$ cat config.mk
export PLATFORM = ihp-sg13g2
export DESIGN_NAME = zeroriscy_ppu_issue_ctrl
export DESIGN_NICKNAME = d
export VERILOG_FILES = /design/src/rtl/zeroriscy_ppu_issue_ctrl_pkg.sv /design/src/rtl/zeroriscy_ppu_issue_ctrl.sv
export SDC_FILE = /design/constraint.sdc
export NUM_CORES = 1
export LEC_CHECK = 0
export ABC_AREA = 1
export BUFFER_PORTS_ARGS = -buffer_cell sg13g2_buf_2
export CORE_MARGIN = 25
export CORE_UTILIZATION = 52
export DETAILED_ROUTE_END_ITERATION = 6
export GPL_TIMING_DRIVEN = 1
export PLACE_DENSITY_LB_ADDON = 0.1
export SETUP_SLACK_MARGIN = 0.3
export SLEW_MARGIN = 10
export SYNTH_ARGS = -nofsm -noshare
export SYNTH_HDL_FRONTEND = slang
export SYNTH_SLANG_ARGS = --single-unit
$ cat constraint.sdc
create_clock -name clk -period 2.83 [get_ports clk]
set_input_delay 0.283 -clock clk [delete_from_list [all_inputs] [get_ports clk]]
set_output_delay 0.283 -clock clk [all_outputs]
set_load 0.03 [all_outputs]
$ cat src/rtl/zeroriscy_ppu_issue_ctrl_pkg.sv
// zeroriscy_ppu_issue_ctrl_pkg: PPU operator codes and issue-controller state encoding
package zeroriscy_ppu_issue_ctrl_pkg;
    localparam int PPU_OP_WIDTH = 4;
    localparam logic [PPU_OP_WIDTH-1:0] PPU_ADD = 4'd0;
    localparam logic [PPU_OP_WIDTH-1:0] PPU_SUB = 4'd1;
    localparam logic [PPU_OP_WIDTH-1:0] PPU_MUL = 4'd2;
    localparam logic [PPU_OP_WIDTH-1:0] PPU_DIV = 4'd3;
    typedef enum logic [2:0] {
        PPU_IDLE,
        PPU_ISSUE,
        PPU_BUSY,
        PPU_DONE,
        PPU_DRAIN
    } ppu_ctrl_state_e;
endpackage

$ cat src/rtl/zeroriscy_ppu_issue_ctrl.sv
// zeroriscy_ppu_issue_ctrl: issues posit ops to the PPU core, waits for the result and retires it to the RF
module zeroriscy_ppu_issue_ctrl #(
    parameter int PPU_OP_WIDTH = zeroriscy_ppu_issue_ctrl_pkg::PPU_OP_WIDTH,
    parameter int TIMEOUT_CYCLES = 64
) (
    input  logic                    clk,
    input  logic                    rst_n,
    input  logic                    ppu_req_i,
    input  logic [PPU_OP_WIDTH-1:0] ppu_op_i,
    input  logic [31:0]             ppu_opa_i,
    input  logic [31:0]             ppu_opb_i,
    input  logic [4:0]              ppu_rd_i,
    input  logic                    flush_i,
    output logic                    ppu_en_o,
    output logic [31:0]             ppu_operand_a_o,
    output logic [31:0]             ppu_operand_b_o,
    output logic [PPU_OP_WIDTH-1:0] ppu_operator_o,
    input  logic [31:0]             ppu_result_i,
    input  logic                    ppu_valid_i,
    output logic                    rf_we_o,
    output logic [4:0]              rf_waddr_o,
    output logic [31:0]             rf_wdata_o,
    output logic                    ready_o,
    output logic                    timeout_o
);
    import zeroriscy_ppu_issue_ctrl_pkg::*;

    localparam int CW = $clog2(TIMEOUT_CYCLES);
    localparam logic [CW-1:0] CNT_MAX = CW'(TIMEOUT_CYCLES - 1);

    ppu_ctrl_state_e state;
    logic [CW-1:0] cnt;
    logic [CW-1:0] cnt_inc;
    logic [4:0] rd_q;
    logic [31:0] result_q;
    logic timeout_q;

    assign cnt_inc = (cnt == CNT_MAX) ? cnt : cnt + 1'b1;

    always_ff @(posedge clk or negedge rst_n) begin
        if (!rst_n) begin
            state <= PPU_IDLE;
            cnt <= '0;
            ppu_operator_o <= '0;
            ppu_operand_a_o <= '0;
            ppu_operand_b_o <= '0;
            rd_q <= '0;
            result_q <= '0;
            timeout_q <= 1'b0;
        end else begin
            timeout_q <= 1'b0;
            case (state)
                PPU_IDLE: if (ppu_req_i && !flush_i) begin
                    ppu_operator_o <= ppu_op_i;
                    ppu_operand_a_o <= ppu_opa_i;
                    ppu_operand_b_o <= ppu_opb_i;
                    rd_q <= ppu_rd_i;
                    state <= PPU_ISSUE;
                end
                PPU_ISSUE: begin
                    cnt <= '0;
                    state <= flush_i ? PPU_DRAIN : PPU_BUSY;
                end
                // flush beats valid beats timeout; a flushed op without its valid still owes one from the core
                PPU_BUSY: begin
                    cnt <= cnt_inc;
                    if (flush_i) begin
                        state <= ppu_valid_i ? PPU_IDLE : PPU_DRAIN;
                    end else if (ppu_valid_i) begin
                        result_q <= ppu_result_i;
                        state <= PPU_DONE;
                    end else if (cnt == CNT_MAX) begin
                        result_q <= '0;
                        timeout_q <= 1'b1;
                        state <= PPU_DONE;
                    end
                end
                PPU_DONE: state <= PPU_IDLE;
                PPU_DRAIN: begin
                    cnt <= cnt_inc;
                    if (ppu_valid_i || cnt == CNT_MAX) state <= PPU_IDLE;
                end
                default: state <= PPU_IDLE;
            endcase
        end
    end

    assign ppu_en_o = state == PPU_ISSUE;
    assign rf_we_o = state == PPU_DONE && rd_q != 5'd0 && !flush_i;
    assign rf_waddr_o = rd_q;
    assign rf_wdata_o = result_q;
    assign ready_o = (state == PPU_IDLE && !ppu_req_i) || state == PPU_DONE;
    assign timeout_o = timeout_q;
endmodule

# Word level (Yosys, flattened, before mapping)

Index checks and enable logic that the tools add are counted.

Flip-flop bits (word level): 115
Input bits: 110
Logic and storage cells: 52

Add/sub/neg operators: 1
Equality and inequality tests: 9
Mux-type cells: 16
Bitwise gates (word level): 1
Reductions and logical operators: 17

Operators by type and width:

| kind                                                            | count |
|---|---|
| 32-bit two-way mux                                              | 2 |
| 3-bit two-way mux                                               | 7 |
| 3-bit one-hot mux with 4 select lines                           | 1 |
| 6-bit one-hot mux with 2 select lines                           | 1 |
| 6-bit by 1-bit adder with 6-bit output, second input constant   | 1 |
| 3-bit by 2-bit == test with 1-bit output, second input constant | 2 |
| 6-bit == test, second input constant                            | 1 |
| 6-bit two-way mux                                               | 1 |
| 2-bit inequality test, second input constant                    | 3 |
| 3-bit AND reduction                                             | 2 |
| 5-bit nonzero test                                              | 1 |
| 1-bit logical AND                                               | 4 |
| 1-bit two-way mux                                               | 4 |
| 4-bit inequality test, second input constant                    | 1 |
| 2-bit AND reduction                                             | 2 |
| 2-bit nonzero test                                              | 2 |
| 3-bit by 1-bit == test with 1-bit output, second input constant | 1 |
| 3-bit == test, second input constant                            | 1 |
| 3-bit zero test                                                 | 1 |
| 1-bit zero test                                                 | 2 |
| 1-bit logical OR                                                | 2 |
| 2-bit OR reduction                                              | 1 |
| 1-bit NOT                                                       | 1 |

# Logic depth before layout (Yosys ltp)

Gate-level depths: netlist (run 1).

Depth after elaboration: 5
Mapped depth: 8
Depth with buffers taken out: 7

# Worst setup path after synthesis (run 1)

OpenSTA, ideal clock, no wires.

Path kind: flip-flop to output port
Start point: register rd_q[2], in the netlist rf_waddr_o[2]
End point: output rf_we_o
Data arrival time: 722 ps
Slack: 1825 ps
Cell stages (with the launch flop): 4
Cells stage by stage: dfrbpq_1 > or2_1 > nor4_1 > nor3_1

Cells in the longest elaborated chain, start to end: 3

Ends and longest elaborated chain:

| item                           | RTL line                       | text |
|---|---|---|
| start: declaration             | zeroriscy_ppu_issue_ctrl.sv:34 | `logic [4:0] rd_q;` |
| start signal: assignment       | zeroriscy_ppu_issue_ctrl.sv:57 | `rd_q <= ppu_rd_i;` |
| 5-bit nonzero test             | zeroriscy_ppu_issue_ctrl.sv:89 | `assign rf_we_o = state == PPU_DONE && rd_q != 5'd0 && !flush_i;` |
| 1-bit logical AND (2 in a row) | zeroriscy_ppu_issue_ctrl.sv:89 |  |
| end: declaration               | zeroriscy_ppu_issue_ctrl.sv:20 | `output logic rf_we_o,` |

No other way between the ends.

# Worst setup path in the final report (run 1)

Start point: register state[2]
End point: register ppu_operand_a_o[6]

Cells in the longest elaborated chain, start to end: 2

Ends and longest elaborated chain:

| item                                 | RTL line                       | text |
|---|---|---|
| start: declaration                   | zeroriscy_ppu_issue_ctrl.sv:31 | `ppu_ctrl_state_e state;` |
| start signal: assignment             | zeroriscy_ppu_issue_ctrl.sv:62 | `state <= flush_i ? PPU_DRAIN : PPU_BUSY;` |
| start signal: assignment             | zeroriscy_ppu_issue_ctrl.sv:68 | `state <= ppu_valid_i ? PPU_IDLE : PPU_DRAIN;` |
| 3-bit zero test                      | zeroriscy_ppu_issue_ctrl.sv:52 | `case (state)` |
| 2-bit AND reduction (no source line) | n/a                            |  |
| end signal: assignment               | zeroriscy_ppu_issue_ctrl.sv:55 | `ppu_operand_a_o <= ppu_opa_i;` |
| end: declaration                     | zeroriscy_ppu_issue_ctrl.sv:15 | `output logic [31:0] ppu_operand_a_o,` |

No other way between the ends.
A chain may end at the register's enable or synchronous reset.

==> impl_metrics.csv, run 1 <==
group,metric,value,unit
yosys,synth_area_leader_cell,"sg13g2_dfrbpq_1",
job,drv.max_cap_violation_count,0,
detailed_routing,detail_route.wl_per_cell,30.2,µm
floorplanning,rows,33,
yosys,yosys.area_share.simple,8.98,%
floorplanning,dieHeight,178,µm
power,report.power.total,7.00,mW
yosys,synth_top_area_share,65.8,%
final_layout,final-seq-area,5630,µm²
floorplanning,die_w,178,µm
setup_path,worst-path-buf-inv,2,
final_layout,post_route_cells_drive_above_1_share,44.2,%
cts,cts.path.max_buffers,3,
yosys,main_combinational_cell_family_by_area_after_synthesis,"multiplexers",
sta,timing.final.setup_violations,0,
yosys,synth_xor_xnor_area_share,0,%
yosys,ys_seq_area_share,65.8,%
cts,cts-hold-fix-buffers,0,
power,vdd_drop_max,7.67,mV
global_routing,gr-usage-all-layers,8.59,%
final_layout,final_core_utilization,72.5,%
sta,timing.final.crit_share,56.2,%
yosys,synth.cells.most_frequent,"sg13g2_dfrbpq_1, sg13g2_mux2_1, sg13g2_inv_1",
cts,cts.htree.levels,5,
setup_path,cp_max_fo,8,
floorplanning,die_area,31800,µm²
detailed_routing,vias_per_cell,5.34,
setup_path,setup.worst_path.end_class,"register",
yosys,synth_compound_area_share,4.24,%
setup_path,critical-path-slowest-cell,"sg13g2_nand3_1",
detailed_routing,routed-via-count,3607,
sta,report.final.slew_viol_count,0,
floorplanning,tapcell.inserted,0,
setup_path,critPathLaunch,"state[2]",
yosys,synth.area.mux_share,15.5,%
setup_path,cp_top_family,"simple AND/OR/NAND/NOR gates",
setup_path,rr_worst_depth,5,
sta,achievable-frequency,0.628,GHz
yosys,synth_top_cells_by_area,"sg13g2_dfrbpq_1, sg13g2_mux2_1, sg13g2_o21ai_1",
setup_path,required,3.13,ns
floorplanning,boundaryPins,219,
detailed_routing,number_of_optimization_iterations_in_the_first_detailed_route_pass,4,
final_layout,nNetsFinal,775,
cts,cts_tree,"done",
global_routing,grt_pass1_vias,4080,
sta,unrepaired_setup_endpoints_after_global_routing,"false",
power,power-per-cell-area,606,nW/µm²
global_routing,grt_start_max_net_pins,17,
yosys,syn_area,8560,µm²
sta,final_period_minus_worst_setup_slack,1.59,ns
cts,clk_pin_slew,0.03,ns
cts,tritoncts_num_sinks,115,
sta,worst_slew_pin_tran,0.473,ns
cts,insertion_delay,0.42,ns
sta,finalSetupTns,0,ns
yosys,post_synth_num_cell_types,23,
setup_path,worstReg2RegStart,"state[2]",
sta,holdWs,0.0294,ns
setup_path,cp-endpoint,"ppu_operand_a_o[6]",
cts,cts-buffers-inserted,49,
yosys,yosysWarningCount,1,
final_layout,area_delta_synth_final,34.9,%
cts,cts_setup_buffers,0,
global_routing,grt_antenna_before_repair,0,
detailed_routing,postRouteAntennaNets,0,
cts,cts_repair_resize_count,0,
sta,timing.final.hold_violations,0,
outcome,outcome,"complete, but fails checks",
setup_path,critical_path.startpoint_type,"register",
yosys,ys_dominant_reg_cell,"sg13g2_dfrbpq_1",
cts,cts_root_buffer,"sg13g2_buf_4",
yosys,synth_area_per_cell,23.2,µm²
placement,port-buffer-count,218,
final_layout,antenna_cells,0,
outcome,violations,"max-fanout violations",
detailed_routing,route.metal4.wl,152,µm
setup_path,timing.critical_path.depth,5,
detailed_routing,drt-total-wl,20400,µm
floorplanning,start_util,53.8,%
sta,layout_setup_ws,1.24,ns
yosys,synth_nets,479,
setup_path,critical_path.max_stage_delay,0.43,ns
worst_hold_path,hold_path.class,"input port to register",
detailed_routing,detail_route.iter0.violations,114,
global_routing,grt_first_pass_wirelength,29800,µm
floorplanning,core_area,15900,µm²
placement,detailedPlace.worstSlack,1.21,ns
setup_path,setup.reg_to_reg.worst_slack,1.24,ns
setup_path,crit_chain,"nor3_2 -> nand3_1 -> buf_1 -> buf_1 -> mux2_1",
detailed_routing,metal3RoutedLength,9720,µm
global_routing,globalRoute.totalOverflow,0,
setup_path,regToRegEndpoint,"ppu_operand_a_o[6]",
placement,post-dp-hpwl,16800,µm
yosys,synth_cells,369,
setup_path,crit_type,"register to register",
detailed_routing,drt_drc_violations_left,0,
setup_path,critical_path_s_most_frequent_cell,"sg13g2_buf_1",
detailed_routing,metal2_length,10600,µm
setup_path,cp_data_arrival_time,1.89,ns
sta,fin_worst_skew,0.00726,ns
final_layout,multiInputGateArea,2460,µm²
sta,drv_fanout,1,
placement,place_congestion,0.604,
yosys,ys_seq_elements,115,
power,p_leak,365,nW
final_layout,filler_cell_count,711,
yosys,most_repeated_cell_in_the_gate_level_netlist_after_synthesis,"sg13g2_dfrbpq_1",
sta,timing.max_slew.rel_slack,81.1,%
[worst register-to-register path, stage by stage (launching register included)]
cell and delay [ns]:
sg13g2_dfrbpq_1 0.23, sg13g2_nor3_2 0.15, sg13g2_nand3_1 0.43, sg13g2_buf_1 0.27, sg13g2_buf_1 0.22, sg13g2_mux2_1 0.18
[cell families (layout without fill, tap and decap cells)]
group | Yosys count | in the layout
compound gates | 40 | 40
mux | 73 | 73
simple gates | 83 | 83
flops | 115 | 115
buf+inv | 58 | 365
[sequential cells by signal (all words and copies together) (netlist names)]
name,cells
cnt,6
state,3
ppu_operand_a_o,32
rf_wdata_o,32
ppu_operand_b_o,32
rf_waddr_o,5
timeout_o,1
ppu_operator_o,4
[report_power, final]
group	internal, mW	switching (mW)
clock network	0.850	0.485
registers	3.25	0.292
logic	0.863	1.26
total	4.96	2.04
[layout make-up]
class | count | area share (%)
flip-flops and latches | 115 | 48.8
multi-input cells | 196 | 21.3
repair buffers | 259 | 19.8
clock buffers | 49 | 7.42
inverters | 44 | 2.14
clock inverters | 13 | 0.613
[layout by cell type (no fill, tap or decap), types with 16 or more instances in the layout]
cell type / synthesis / final
sg13g2_nand2_1: 26 / 26
sg13g2_buf_4: 10 / 33
sg13g2_nand2_2: 26 / 26
sg13g2_buf_1: 0 / 40
sg13g2_buf_2: 1 / 218
sg13g2_mux2_1: 73 / 73
sg13g2_dfrbpq_1: 115 / 115
sg13g2_o21ai_1: 35 / 35
sg13g2_inv_1: 42 / 55
sg13g2_buf_8: 3 / 16
[stage by stage]
step                instance area, µm²  cells
detailed placement               10600    613
global route                     11500    676
finish                           11500    676
global placement                 10600    613
CTS                              11500    675
floorplan                         8560    369
[worst min path at each step]
stage / start / to / depth (start not counted)
after floorplan: cnt[5] / cnt[5] / 2
after global placement: rf_wdata_o[30] / rf_wdata_o[30] / 2
after detailed placement: rf_wdata_o[15] / rf_wdata_o[15] / 2
after CTS: flush_i / state[1] / 2
after global routing: flush_i / state[1] / 2
final: flush_i / state[1] / 2
[routing by layer]
layer	global-route usage (%)	part of all wire, %
Metal2	20.6	52
Metal3	14.4	48
Metal4	0	0.74
Metal5	0	0
Note: power is estimated with default switching activity, not from simulation.
==> inputs of run 2 (changes only) <==
--- a/config.mk
+++ b/config.mk
@@ -8,7 +8,7 @@
 export ABC_AREA = 1
 export BUFFER_PORTS_ARGS = -buffer_cell sg13g2_buf_2
 export CORE_MARGIN = 25
-export CORE_UTILIZATION = 52
+export CORE_UTILIZATION = 44
 export DETAILED_ROUTE_END_ITERATION = 6
 export GPL_TIMING_DRIVEN = 1
 export PLACE_DENSITY_LB_ADDON = 0.1
==> constraint.sdc (replaced) <==
create_clock -name clk -period 1.4 [get_ports clk]
set_input_delay 0.14 -clock clk [delete_from_list [all_inputs] [get_ports clk]]
set_output_delay 0.14 -clock clk [all_outputs]
set_load 0.03 [all_outputs]
==> run 2 against run 1 <==
The run still ends with max-fanout violations unresolved. Register-to-register slack worse by 0.89 ns. Critical path depth is 1 lower. Die area is 13% higher. Clock power grew to 3.5 times the previous value. Count of clock-buffer cells in the layout stayed put. Combinational power is 120% higher. Largest cell class unchanged.
==> impl_metrics.csv, run 2 (synthesis results as in run 1) <==
group,metric,value,unit
setup_path,setup.worst_path.end_class,"primary output",
global_routing,grt_antenna_before_repair,0,
floorplanning,die_area,35900,µm²
power,power-per-cell-area,1160,nW/µm²
setup_path,rr_worst_depth,8,
sta,fin_worst_skew,0.00772,ns
cts,clk_pin_slew,0.03,ns
cts,cts-buffers-inserted,49,
job,drv.max_cap_violation_count,0,
setup_path,critical_path.startpoint_type,"register",
outcome,outcome,"complete, but fails checks",
detailed_routing,routed-via-count,4109,
detailed_routing,route.metal4.wl,477,µm
sta,timing.max_slew.rel_slack,90.6,%
setup_path,required,1.26,ns
floorplanning,boundaryPins,219,
global_routing,grt_first_pass_wirelength,34400,µm
cts,tritoncts_num_sinks,115,
sta,drv_fanout,1,
final_layout,antenna_cells,0,
floorplanning,dieHeight,189,µm
final_layout,nNetsFinal,905,
global_routing,grt_pass1_vias,4568,
power,vdd_drop_max,19.1,mV
placement,place_congestion,0.585,
placement,dp.cells,619,
power,p_leak,452,nW
floorplanning,start_util,45.4,%
setup_path,crit_type,"register to primary output",
placement,post-dp-hpwl,17000,µm
floorplanning,rows,36,
detailed_routing,detail_route.wl_per_cell,29.6,µm
final_layout,post_route_cells_drive_above_1_share,41.3,%
placement,port-buffer-count,218,
placement,detailedPlace.worstSlack,0.197,ns
final_layout,area_delta_synth_final,66.9,%
global_routing,gr-usage-all-layers,8.75,%
floorplanning,tapcell.inserted,0,
final_layout,leading_cell_type_in_the_layout_fill_and_taps_excluded,"sg13g2_buf_2",
detailed_routing,vias_per_cell,5.10,
floorplanning,core_area,18900,µm²
sta,worst_slew_pin_tran,0.235,ns
sta,unrepaired_setup_endpoints_after_global_routing,"true",
setup_path,timing.critical_path.depth,4,
cts,cts.htree.levels,5,
setup_path,worst-path-buf-inv,2,
setup_path,cp_max_fo,5,
cts,cts.path.max_buffers,3,
final_layout,leading_cell_types_in_the_layout_fill_and_taps_excluded,"sg13g2_buf_2, sg13g2_dfrbpq_1, sg13g2_dlygate4sd3_1",
worst_hold_path,hold_path.class,"input port to asynchronous set/reset pin",
setup_path,critical-path-slowest-cell,"sg13g2_dfrbpq_2",
sta,timing.final.setup_violations,0,
sta,timing.final.crit_share,82.0,%
detailed_routing,detail_route.iter0.violations,125,
sta,layout_setup_ws,0.251,ns
cts,insertion_delay,0.36,ns
detailed_routing,drt-total-wl,23900,µm
sta,achievable-frequency,0.871,GHz
final_layout,final_core_utilization,75.7,%
cts,cts_root_buffer,"sg13g2_buf_8",
sta,report.final.slew_viol_count,0,
sta,finalSetupTns,0,ns
detailed_routing,drt_drc_violations_left,0,
setup_path,cp_top_family,"buffers and inverters",
detailed_routing,top_signal_layer_used,"Metal4",
detailed_routing,metal3RoutedLength,10400,µm
global_routing,globalRoute.totalOverflow,0,
detailed_routing,postRouteAntennaNets,0,
detailed_routing,number_of_optimization_iterations_in_the_first_detailed_route_pass,4,
setup_path,cp_data_arrival_time,1.01,ns
final_layout,finish.cell_count_without_fillers,806,
setup_path,crit_chain,"nor3_2 -> inv_1 -> o21ai_1 -> buf_4",
sta,timing.final.hold_violations,0,
detailed_routing,metal2_length,13000,µm
power,report.power.total,16.6,mW
global_routing,grt_start_max_net_pins,17,
cts,cts_tree,"done",
outcome,violations,"max-fanout violations",
setup_path,critical_path.max_stage_delay,0.20,ns
final_layout,filler_cell_count,716,
sta,final_period_minus_worst_setup_slack,1.15,ns
floorplanning,die_w,189,µm
-- run 2: cell count changes in the layout (fill, tap and decap cells not counted) --
| cell | delta |
|---|---|
| sg13g2_dlygate4sd3_1 | +107 |
| sg13g2_buf_4 | -23 |
| sg13g2_buf_8 | +21 |
| sg13g2_buf_16 | +16 |
| sg13g2_buf_2 | +14 |
| sg13g2_buf_1 | -5 |
| sg13g2_dfrbpq_1 | -3 |
| sg13g2_dfrbpq_2 | +3 |
| sg13g2_nand2_1 | -2 |
| sg13g2_nand2_2 | +2 |
| sg13g2_a21oi_1 | -1 |
| sg13g2_a21oi_2 | +1 |
-- run 2: repair_timing --
item	4_1_cts	5_1_grt
pin swaps	6	9
endpoints found under the setup margin	72	88
cloned	0	0
hold buffers	108	0
hold endpoints to repair	109	0
setup buffers	6	11
resized for setup	10	31
-- run 2: layout make-up --
class	instances	area, µm²	share of cell area (%)
Clock buffer	49	1500	10.5
Clock inverter	13	70.8	0.495
Inverter	44	247	1.73
Multi-Input combinational cell	196	2470	17.3
Sequential cell	115	5640	39.5
Timing Repair Buffer	389	4360	30.5
-- run 2: path summary, 6_finish.rpt --
kind	startpoint	end	slack (ns)
worst max-delay path	state[1]	ready_o	0.25
worst min-delay path	rst_n	ppu_operand_b_o[20]	0.15
worst max register to register	state[2]	cnt[4]	0.35
worst min register to register	rf_wdata_o[1]	rf_wdata_o[1]	0.28
max in group asynchronous	rst_n	rf_wdata_o[28]	0.81
min in group clk	rf_wdata_o[1]	rf_wdata_o[1]	0.28
-- run 2: worst reg2reg max path, delay by kind of cell, from the launching register on --
| kind | cells | stage delay (ns) |
|---|---|---|
| buffers and inverters | 4 | 0.37 |
| and+or+nand+nor | 4 | 0.36 |
| DFF | 1 | 0.20 |
-- run 2: stage by stage --
| step | hold slack, ns | cell area (µm²) |
|---|---|---|
| 2_1_floorplan | 0.193 | 8560 |
| 3_3_place_gp | 0.278 | 10700 |
| 3_5_place_dp | 0.281 | 10700 |
| 4_1_cts | 0.128 | 14100 |
| 5_1_grt | 0.124 | 14300 |
| 6_report | 0.149 | 14300 |
-- run 2: where the power goes --
| part | total (mW) | internal (mW) | switching, mW |
|---|---|---|---|
| sequential | 7.19 | 6.59 | 0.604 |
| clock | 4.70 | 3.41 | 1.29 |
| combinational | 4.69 | 2.02 | 2.67 |
| total | 16.6 | 12.0 | 4.56 |
-- run 2: metal layers --
| layer | up-vias | global-route usage [%] |
|---|---|---|
| Metal1 | 2183 | - |
| Metal2 | 1880 | 21.9 |
| Metal3 | 46 | 13.9 |
| Metal4 | 0 | 0.0987 |
| Metal5 | - | 0 |
